### src/rtl/instr_fetch_queue.sv
// Instruction fetch stage: issues one word request at a time to a handshaked
// instruction memory and buffers returned words, tagged with their fetch
// addresses, in a small FIFO that feeds decode. A taken-branch redirect
// flushes the FIFO and discards any response still in flight.
module instr_fetch_queue #(
    parameter int          DEPTH    = 4,
    parameter logic [31:0] RESET_PC = 32'h0
) (
    input  logic                     clk,
    input  logic                     rst,
    output logic                     imem_req,
    output logic [31:0]              imem_addr,
    input  logic                     imem_ack,
    input  logic [31:0]              imem_rdata,
    input  logic                     redirect_valid,
    input  logic [31:0]              redirect_pc,
    output logic                     ins_valid,
    output logic [31:0]              ins,
    output logic [31:0]              ins_Addr,
    input  logic                     ins_ready,
    output logic [$clog2(DEPTH):0]   queue_count
);

    localparam int PW = $clog2(DEPTH);
    localparam int CW = PW + 1;

    // IDLE: no request; REQ: live request; DROP: request whose word is discarded
    typedef enum logic [1:0] {
        IDLE = 2'd0,
        REQ  = 2'd1,
        DROP = 2'd2
    } state_t;

    state_t         state_q, state_d;
    logic [31:0]    fetch_pc_q, fetch_pc_d;
    logic           imem_req_q, imem_req_d;
    logic [31:0]    imem_addr_q, imem_addr_d;
    logic [CW-1:0]  count_q, count_d, count_nx;
    logic [PW-1:0]  rd_ptr_q, rd_ptr_d;
    logic [PW-1:0]  wr_ptr_q, wr_ptr_d;

    logic [31:0]    addr_mem [DEPTH];
    logic [31:0]    data_mem [DEPTH];

    logic           push;
    logic           pop;
    logic           has_room;
    logic [31:0]    redirect_pc_aligned;

    assign redirect_pc_aligned = redirect_pc & 32'hFFFF_FFFC;

    // A word is only kept when it answers a live request and no redirect
    // arrives in the same cycle (the redirect makes it stale).
    assign push      = (state_q == REQ) & imem_ack & ~redirect_valid;
    assign pop       = ins_valid & ins_ready;
    assign count_nx  = count_q + {{PW{1'b0}}, push} - {{PW{1'b0}}, pop};
    assign has_room  = count_nx < CW'(DEPTH);

    assign ins_valid   = (count_q != '0);
    assign ins         = ins_valid ? data_mem[rd_ptr_q] : 32'h0;
    assign ins_Addr    = ins_valid ? addr_mem[rd_ptr_q] : 32'h0;
    assign queue_count = count_q;
    assign imem_req    = imem_req_q;
    assign imem_addr   = imem_addr_q;

    // Fetch FSM next state, next fetch PC and next request registers
    always_comb begin
        state_d    = state_q;
        fetch_pc_d = fetch_pc_q;
        case (state_q)
            IDLE: begin
                // A redirect empties the FIFO, so there is always room after it
                if (redirect_valid || has_room) begin
                    state_d = REQ;
                end
            end
            REQ: begin
                if (imem_ack) begin
                    if (redirect_valid) begin
                        state_d = IDLE;
                    end else begin
                        fetch_pc_d = fetch_pc_q + 32'd4;
                        state_d    = has_room ? REQ : IDLE;
                    end
                end else if (redirect_valid) begin
                    state_d = DROP;
                end
            end
            DROP: begin
                if (imem_ack) begin
                    state_d = IDLE;
                end
            end
            default: state_d = IDLE;
        endcase
        if (redirect_valid) begin
            fetch_pc_d = redirect_pc_aligned;
        end
        // The memory must see the abandoned address until it acknowledges it
        imem_req_d  = (state_d != IDLE);
        imem_addr_d = (state_d == DROP) ? imem_addr_q : fetch_pc_d;
    end

    // FIFO occupancy and pointers; a redirect flush overrides push and pop
    always_comb begin
        count_d  = count_nx;
        rd_ptr_d = rd_ptr_q + PW'(pop);
        wr_ptr_d = wr_ptr_q + PW'(push);
        if (redirect_valid) begin
            count_d  = '0;
            rd_ptr_d = '0;
            wr_ptr_d = '0;
        end
    end

    // Control and pointer registers
    always_ff @(posedge clk) begin
        if (rst) begin
            state_q     <= IDLE;
            fetch_pc_q  <= RESET_PC;
            imem_req_q  <= 1'b0;
            imem_addr_q <= RESET_PC;
            count_q     <= '0;
            rd_ptr_q    <= '0;
            wr_ptr_q    <= '0;
        end else begin
            state_q     <= state_d;
            fetch_pc_q  <= fetch_pc_d;
            imem_req_q  <= imem_req_d;
            imem_addr_q <= imem_addr_d;
            count_q     <= count_d;
            rd_ptr_q    <= rd_ptr_d;
            wr_ptr_q    <= wr_ptr_d;
        end
    end

    // FIFO storage: address and word of each accepted response
    always_ff @(posedge clk) begin
        if (push) begin
            addr_mem[wr_ptr_q] <= fetch_pc_q;
            data_mem[wr_ptr_q] <= imem_rdata;
        end
    end

endmodule

### config.mk
export PLATFORM = asap7
export DESIGN_NAME = instr_fetch_queue
export DESIGN_NICKNAME = d
export VERILOG_FILES = /design/src/rtl/instr_fetch_queue.sv
export SDC_FILE = /design/constraint.sdc
export NUM_CORES = 1
export LEC_CHECK = 0
export BUFFER_PORTS_ARGS = -buffer_cell BUFx2_ASAP7_75t_R
export CORE_UTILIZATION = 50
export CORNER = TC
export CTS_CLUSTER_SIZE = 20
export DETAILED_ROUTE_END_ITERATION = 10
export PLACE_DENSITY = 0.78
export SYNTH_ARGS = -nofsm -noshare
export SYNTH_HDL_FRONTEND = slang
export SYNTH_SLANG_ARGS = --single-unit
### constraint.sdc
# times in ps, capacitances in fF
create_clock -name clk -period 500 [get_ports clk]
set_clock_uncertainty 20 [all_clocks]
set_input_delay 100 -clock clk [delete_from_list [all_inputs] [get_ports clk]]
set_output_delay 100 -clock clk [all_outputs]
set_load 1 [all_outputs]
==> results.json, run 1 <==
{
  "rsz0062_at_grt": "true",
  "die_area_um2": 533,
  "grt_pass1_vias": 13800,
  "detailedRoute.firstPassIterationCount": 4,
  "antenna_left": 0,
  "initial_utilization_pct": 50.9,
  "filler_cell_count": 2096,
  "viasPerCell": 7.33,
  "placed_cells": 1931,
  "powerDensity_mw_per_mm2": 7650,
  "seq_area_frac_synth_pct": 43.3,
  "fin_total_pwr_w": 0.00186,
  "result_of_the_run": "finished, final reports clean",
  "syn_nets": 1801,
  "worst_setup_path_startpoint": "rd_ptr_q[0]$_SDFF_PP0_",
  "max_freq_mhz": 2040,
  "io_pins": 170,
  "slew_headroom_pct": 54.0,
  "seq_power_share_pct": 52.6,
  "cp_cell_sequence": "BUFx3 -> BUFx6f -> OA211x2 -> OA21x2 -> BUFx2",
  "clk_latency_ps": 99,
  "cp_slowest_stage_delay_ps": 85,
  "overflow": 0,
  "crit_fanout": 52,
  "finalWorstPathRequiredPeriod_ps": 490,
  "syn-instance-count": 1731,
  "yosys.cell_types.count": 34,
  "grt_pass1_wl_mm": 6.91,
  "yosys_warnings": 1,
  "area_growth_syn_to_layout_pct": 9.58,
  "h-tree-depth": 2,
  "hold_path.class": "input pin to flop",
  "internal-power_w": 0.00141,
  "critical_path.reg2reg.startpoint": "fetch_pc_q[6]$_SDFF_PP0_",
  "irDropWorstVdd_mv": 4.02,
  "post-dp-hpwl_mm": 2.85,
  "cap_viol_max_count": 0,
  "wirelength_mm": 4.48,
  "syn_area_um2": 222,
  "cp.arrival_ps": 370,
  "post_route_cells_drive_above_1_share_pct": 41.6,
  "cts.sinks": 330,
  "clock_path_buffers": 3,
  "tritoncts_clock_tree": "done",
  "hold_viol": 0,
  "drt_first_iter_violations": 323,
  "final_core_utilization_pct": 55.7,
  "leakagePower_nw": 244,
  "n_antenna_cell": 0,
  "p_sw_share_pct": 24.2,
  "crit_type": "flop to output pin",
  "critical_path.endpoint_type": "output pin",
  "fin_setup_tns_ps": 0,
  "chipWidth_um": 23.1,
  "numCtsBuffers": 40,
  "layout.nets": 1937,
  "routabilityCongestion": 0.533,
  "crit_slowest_cell": "DFFHQNx3_ASAP7_75t_R",
  "place_worst_setup_slack_ps": 44.1,
  "core.rowCount": 77,
  "routed-via-count": 15000,
  "avgSynthCellArea_um2": 0.128,
  "drt_drc_violations_left": 0,
  "worst_hold_startpoint": "imem_rdata[17]",
  "power_frac_comb_pct": 16.3,
  "worst_slack_ps": 9.96,
  "layout.cells.non_filler": 2042,
  "die-height_um": 23.1,
  "critPathRequiredTime_ps": 380,
  "slew_violations": 0,
  "cp_num_buf_inv": 3,
  "cp-start-kind": "flop",
  "grt_start_max_net_pins": 104,
  "finalCritPeriodShare_pct": 98.0,
  "core_region_area_um2": 437,
  "place.port_buffers": 167,
  "clock_pin_slew_of_the_registers_on_the_worst_case_setup_and_hold_paths_ps": 15,
  "slew_at_the_pin_closest_to_its_max_slew_limit_ps": 147,
  "grt_usage_pct": 9.94,
  "clkPwrFrac_pct": 31.0,
  "timing.critical_path.max_delay_family": "flip-flops",
  "setup_violations": 0,
  "wl_per_cell_um": 2.19,
  "total_switching_power_w": 0.000450,
  "ctsRootBufferMaster": "BUFx4_ASAP7_75t_R",
  "ys_seq_elements": 330
}
[flip-flops by register name, summed over array words and instances (netlist names)]
register     count
imem_addr       32
wr_ptr_q         2
addr_mem       128
queue_count      3
data_mem       128
state_q          2
rd_ptr_q         2
fetch_pc_q      32
imem_req         1
[routing by layer]
layer,track usage (%),wire (µm),vias to the layer above
M1,-,-,5980
M5,2.13,108,0
M7,0,0,-
M3,20.2,2130,829
M2,23.2,1770,8042
M6,0,0,0
M4,2.92,462,121
[cell type report]
class                      instances  area [µm²]  area share [%]
timing repair buffer             245        19.3            7.91
multi-input combinational       1076         107            44.0
clock buffer                      60        8.46            3.47
inverter                         174        7.64            3.14
tap                              154        4.49            1.84
sequential                       330        96.3            39.5
clock inverter                     3       0.219          0.0898
[Yosys cell counts, drive strengths merged]
master,instances,area [µm²]
AO32,5,0.583
AND2,135,11.8
OR2,9,0.787
NOR2,79,6.91
AO221,2,0.292
AOI211,3,0.525
XNOR2,14,2.25
AO22,7,0.933
DFFHQN,330,96.2
OR5,8,0.933
XOR2,12,1.92
OR3,29,2.54
AND4,1,0.102
OA222,1,0.175
INV,174,7.61
OAI21,8,0.933
NOR3,1,0.160
OA22,16,2.33
OA21,150,15.3
FA,1,0.204
NAND2,215,18.8
NAND3,2,0.321
OA211,133,15.5
AND3,13,1.15
AO21,145,12.7
BUF,151,11.3
OR4,19,1.95
AOI21,68,7.93
[worst register-to-register path, stage delays in order, from the launching register on]
cell and delay [ps]:
DFFHQNx1_ASAP7_75t_R 77, OR4x2_ASAP7_75t_R 69, OR3x1_ASAP7_75t_R 66, OR4x1_ASAP7_75t_R 62
OR5x1_ASAP7_75t_R 53, XOR2x2_ASAP7_75t_R 35, OA222x2_ASAP7_75t_R 34
[logic make-up (layout without fill, tap and decap cells)]
group | after synthesis | count (layout) | synth area share (%)
buf+inv | 325 | 482 | 8.50
flops | 330 | 330 | 43.3
simple gates | 511 | 511 | 20.5
xor+xnor | 26 | 26 | 1.88
compound gates | 538 | 538 | 25.8
fa+ha+maj | 1 | 1 | 0.0919
[final timing paths]
kind | slack [ps] | cells after the start | endpoint
worst max-delay path | 10 | 5 | ins_Addr[11]
worst min-delay path | 10 | 2 | data_mem[0][17]$_DFFE_PP_
worst max register to register | 69 | 6 | imem_addr[26]$_SDFFE_PP0N_
worst min register to register | 35 | 1 | addr_mem[2][20]$_DFFE_PP_
[stage by stage]
stage / hold WS (ps) / cell area, µm²
2_1_floorplan: 33.5 / 222
3_3_place_gp: 34.4 / 231
3_5_place_dp: 34.9 / 231
4_1_cts: 0.0436 / 241
5_1_grt: 0.168 / 243
6_report: 9.80 / 243
[timing repair]
item,in CTS,in global routing
resized for setup,2,3
pin swaps,0,21
endpoints found under the hold margin,9,65
hold buffers,9,36
endpoints found under the setup margin,64,64
setup buffers,1,2
[power groups by stage]
stage	logic (W)	registers, W	clock network [W]
finish	0.000304	0.000980	0.000578
detailed placement	0.000298	0.00100	0
global placement	0.000294	0.00100	0
CTS	0.000301	0.000980	0.000585
global route	0.000321	0.000984	0.000610
floorplan	0.000259	0.000991	0
[cells in the final DEF (no fill, tap or decap), types with 2 or more instances in the layout]
cell type	synthesis	final
AND3x1_ASAP7_75t_R	12	12
BUFx2_ASAP7_75t_R	145	227
XNOR2x2_ASAP7_75t_R	14	14
OA22x2_ASAP7_75t_R	16	16
AO32x1_ASAP7_75t_R	5	5
OR5x1_ASAP7_75t_R	8	8
BUFx8_ASAP7_75t_R	0	36
INVx1_ASAP7_75t_R	174	173
AOI21x1_ASAP7_75t_R	68	68
NAND2x1_ASAP7_75t_R	215	214
AO221x1_ASAP7_75t_R	2	2
XOR2x2_ASAP7_75t_R	12	12
OR2x2_ASAP7_75t_R	9	9
BUFx6f_ASAP7_75t_R	2	9
OR3x1_ASAP7_75t_R	29	29
DFFHQNx1_ASAP7_75t_R	330	328
OA211x2_ASAP7_75t_R	133	133
AND2x2_ASAP7_75t_R	135	135
BUFx4_ASAP7_75t_R	0	6
NAND3x1_ASAP7_75t_R	2	2
BUFx4f_ASAP7_75t_R	2	4
OA21x2_ASAP7_75t_R	150	150
NOR2x1_ASAP7_75t_R	79	79
BUFx3_ASAP7_75t_R	2	21
OAI21x1_ASAP7_75t_R	8	8
OR4x1_ASAP7_75t_R	18	18
AO22x1_ASAP7_75t_R	6	6
AO21x1_ASAP7_75t_R	145	145
AOI211x1_ASAP7_75t_R	3	3
INVx3_ASAP7_75t_R	0	4
No activity file was read; power rests on OpenSTA's default activity.
==> run 2: changes to the inputs <==
==> config.mk (replaced) <==
export PLATFORM = asap7
export DESIGN_NAME = instr_fetch_queue
export DESIGN_NICKNAME = d
export VERILOG_FILES = /design/src/rtl/instr_fetch_queue.sv
export SDC_FILE = /design/constraint.sdc
export NUM_CORES = 1
export LEC_CHECK = 0
export CORE_UTILIZATION = 50
export CORNER = TC
export CTS_CLUSTER_SIZE = 20
export DETAILED_ROUTE_END_ITERATION = 10
export DONT_BUFFER_PORTS = 1
export HOLD_SLACK_MARGIN = 15.0
export PLACE_DENSITY = 0.75
export SYNTH_ARGS = -nofsm -noshare
export SYNTH_HDL_FRONTEND = slang
export SYNTH_SLANG_ARGS = --single-unit
==> results.json, run 2 (same netlist as run 1, synthesis figures left out) <==
{
  "most-common-layout-cells": "DFFHQNx1_ASAP7_75t_R (328), NAND2x1_ASAP7_75t_R (215), BUFx2_ASAP7_75t_R (203)",
  "io_pins": 170,
  "clock_path_buffers": 3,
  "filler_cell_count": 2094,
  "post_route_cells_drive_above_1_share_pct": 40.8,
  "h-tree-depth": 2,
  "post-dp-hpwl_mm": 2.80,
  "routabilityCongestion": 0.548,
  "hold_viol": 0,
  "leakagePower_nw": 239,
  "antenna_left": 0,
  "cp.arrival_ps": 379,
  "slew_headroom_pct": 32.5,
  "wire_length_on_m3_mm": 2.29,
  "critPathRequiredTime_ps": 380,
  "final-seq-area_um2": 96.3,
  "grt_usage_pct": 10.3,
  "tritoncts_clock_tree": "done",
  "crit_slowest_cell": "DFFHQNx3_ASAP7_75t_R",
  "die_area_um2": 533,
  "layout.cells.non_filler": 2020,
  "setup_violations": 0,
  "max_freq_mhz": 2010,
  "result_of_the_run": "finished, final reports clean",
  "wl_per_cell_um": 2.31,
  "slew_violations": 0,
  "clock_pin_slew_of_the_registers_on_the_worst_case_setup_and_hold_paths_ps": 16,
  "n_antenna_cell": 0,
  "drt_first_iter_violations": 386,
  "drt_drc_violations_left": 0,
  "finalCritPeriodShare_pct": 99.7,
  "viasPerCell": 7.44,
  "place.port_buffers": 0,
  "hold_path.class": "input pin to flop",
  "multi_input_area_um2": 107,
  "drt-m2-wl_mm": 1.76,
  "grt_pass1_vias": 13600,
  "grt_pass1_wl_mm": 7.12,
  "reg_top3": "addr_mem: 128 flops, data_mem: 128 flops",
  "clk_latency_ps": 102,
  "slew_at_the_pin_closest_to_its_max_slew_limit_ps": 216,
  "routed-via-count": 15000,
  "detailedRoute.firstPassIterationCount": 4,
  "numCtsBuffers": 41,
  "grt_start_max_net_pins": 140,
  "layout.nets": 1907,
  "overflow": 0,
  "fin_setup_tns_ps": 0,
  "rsz0062_at_grt": "false",
  "core.rowCount": 77,
  "cp_slowest_stage_delay_ps": 73,
  "critical_path.endpoint_type": "output pin",
  "powerDensity_mw_per_mm2": 8000,
  "cp-start-kind": "flop",
  "cts.sinks": 330,
  "timing.critical_path.max_delay_family": "compound AO/OA/AOI/OAI gates",
  "cp_num_buf_inv": 1,
  "chipWidth_um": 23.1,
  "crit_fanout": 120,
  "cap_viol_max_count": 0,
  "die-height_um": 23.1,
  "detailroute.wirelength.m4_um": 493,
  "wirelength_mm": 4.67,
  "core_region_area_um2": 437,
  "crit_type": "flop to output pin",
  "irDropWorstVdd_mv": 3.27,
  "initial_utilization_pct": 50.9,
  "ctsRootBufferMaster": "BUFx4_ASAP7_75t_R",
  "cp_cell_sequence": "BUFx10 -> OA211x2 -> OA21x2",
  "finalWorstPathRequiredPeriod_ps": 499,
  "placed_cells": 1760,
  "layout_commonest_cell": "DFFHQNx1_ASAP7_75t_R",
  "area_growth_syn_to_layout_pct": 9.03
}
[run 2: cell count changes in the layout (fill, tap and decap cells not counted), sizes merged]
cell  before  now
BUF      305  284
INV      177  176
[run 2: what timing repair did]
| item | 4_1_cts | 5_1_grt |
|---|---|---|
| cloned | 0 | 0 |
| setup buffers | 0 | 0 |
| endpoints found under the hold margin | 191 | 20 |
| setup endpoints to repair | 17 | 47 |
| resized for setup | 1 | 2 |
| hold buffers | 169 | 19 |
| pin swaps | 0 | 10 |
[run 2: worst reg2reg max path, stage delays in order, from the launching register on]
cell	delay (ps)
DFFHQNx1_ASAP7_75t_R	68
INVx1_ASAP7_75t_R	27
OR3x1_ASAP7_75t_R	40
NAND2x1_ASAP7_75t_R	30
XNOR2x2_ASAP7_75t_R	46
NOR2x1_ASAP7_75t_R	15
FAx1_ASAP7_75t_R	20
XNOR2x2_ASAP7_75t_R	35
XNOR2x2_ASAP7_75t_R	40
OA211x2_ASAP7_75t_R	41
AOI211x1_ASAP7_75t_R	19
OR2x2_ASAP7_75t_R	25
[run 2: metal layers]
metal | up-vias | share of wire (%) | track usage [%]
M1 | 5928 | - | -
M3 | 790 | 49 | 21.6
M2 | 8174 | 38 | 22.5
M7 | - | 0 | 0
M5 | 0 | 2.6 | 2.02
M6 | 0 | 0 | 0
M4 | 140 | 11 | 3.98
[run 2: path summary, 6_finish.rpt]
check	to	start	cells after the start	slack [ps]
setup / recovery	ins[29]	rd_ptr_q[0]$_SDFF_PP0_	3	1
hold / removal	data_mem[2][13]$_DFFE_PP_	imem_rdata[13]	3	23
setup reg to reg	imem_req$_SDFF_PP0_	queue_count[1]$_SDFF_PP0_	11	59
hold reg to reg	addr_mem[2][15]$_DFFE_PP_	addr_mem[2][15]$_DFFE_PP_	1	35
[run 2: cell type report]
type                       instances  share of cell area [%]
clock buffer                      70                    4.19
clock inverter                     2                  0.0602
multi-input combinational       1076                    44.2
inverter                         174                    3.15
timing repair buffer             214                    6.80
sequential                       330                    39.7
tap                              154                    1.85
[run 2: power by group]
| group | total [W] | internal [W] | leakage, nW | switching, W |
|---|---|---|---|---|
| Combinational | 0.000307 | 0.000185 | 152 | 0.000121 |
| Clock | 0.000652 | 0.000373 | 13.4 | 0.000279 |
| Sequential | 0.000980 | 0.000917 | 73.3 | 0.0000628 |
| Total | 0.00194 | 0.00148 | 239 | 0.000463 |
[run 2: through the flow]
stage                     setup WS, ps  hold slack, ps  area [µm²]  util (%)  total power (W)
after floorplan                   71.7            33.5         222         -          0.00125
after global placement            63.1            34.5         218      50.0          0.00127
after detailed placement          60.6            34.9         218      50.0          0.00127
after CTS                         6.15            15.4         241      55.1          0.00194
after global routing             0.300            15.0         242      55.5          0.00199
final                             1.32            23.0         242      55.5          0.00194
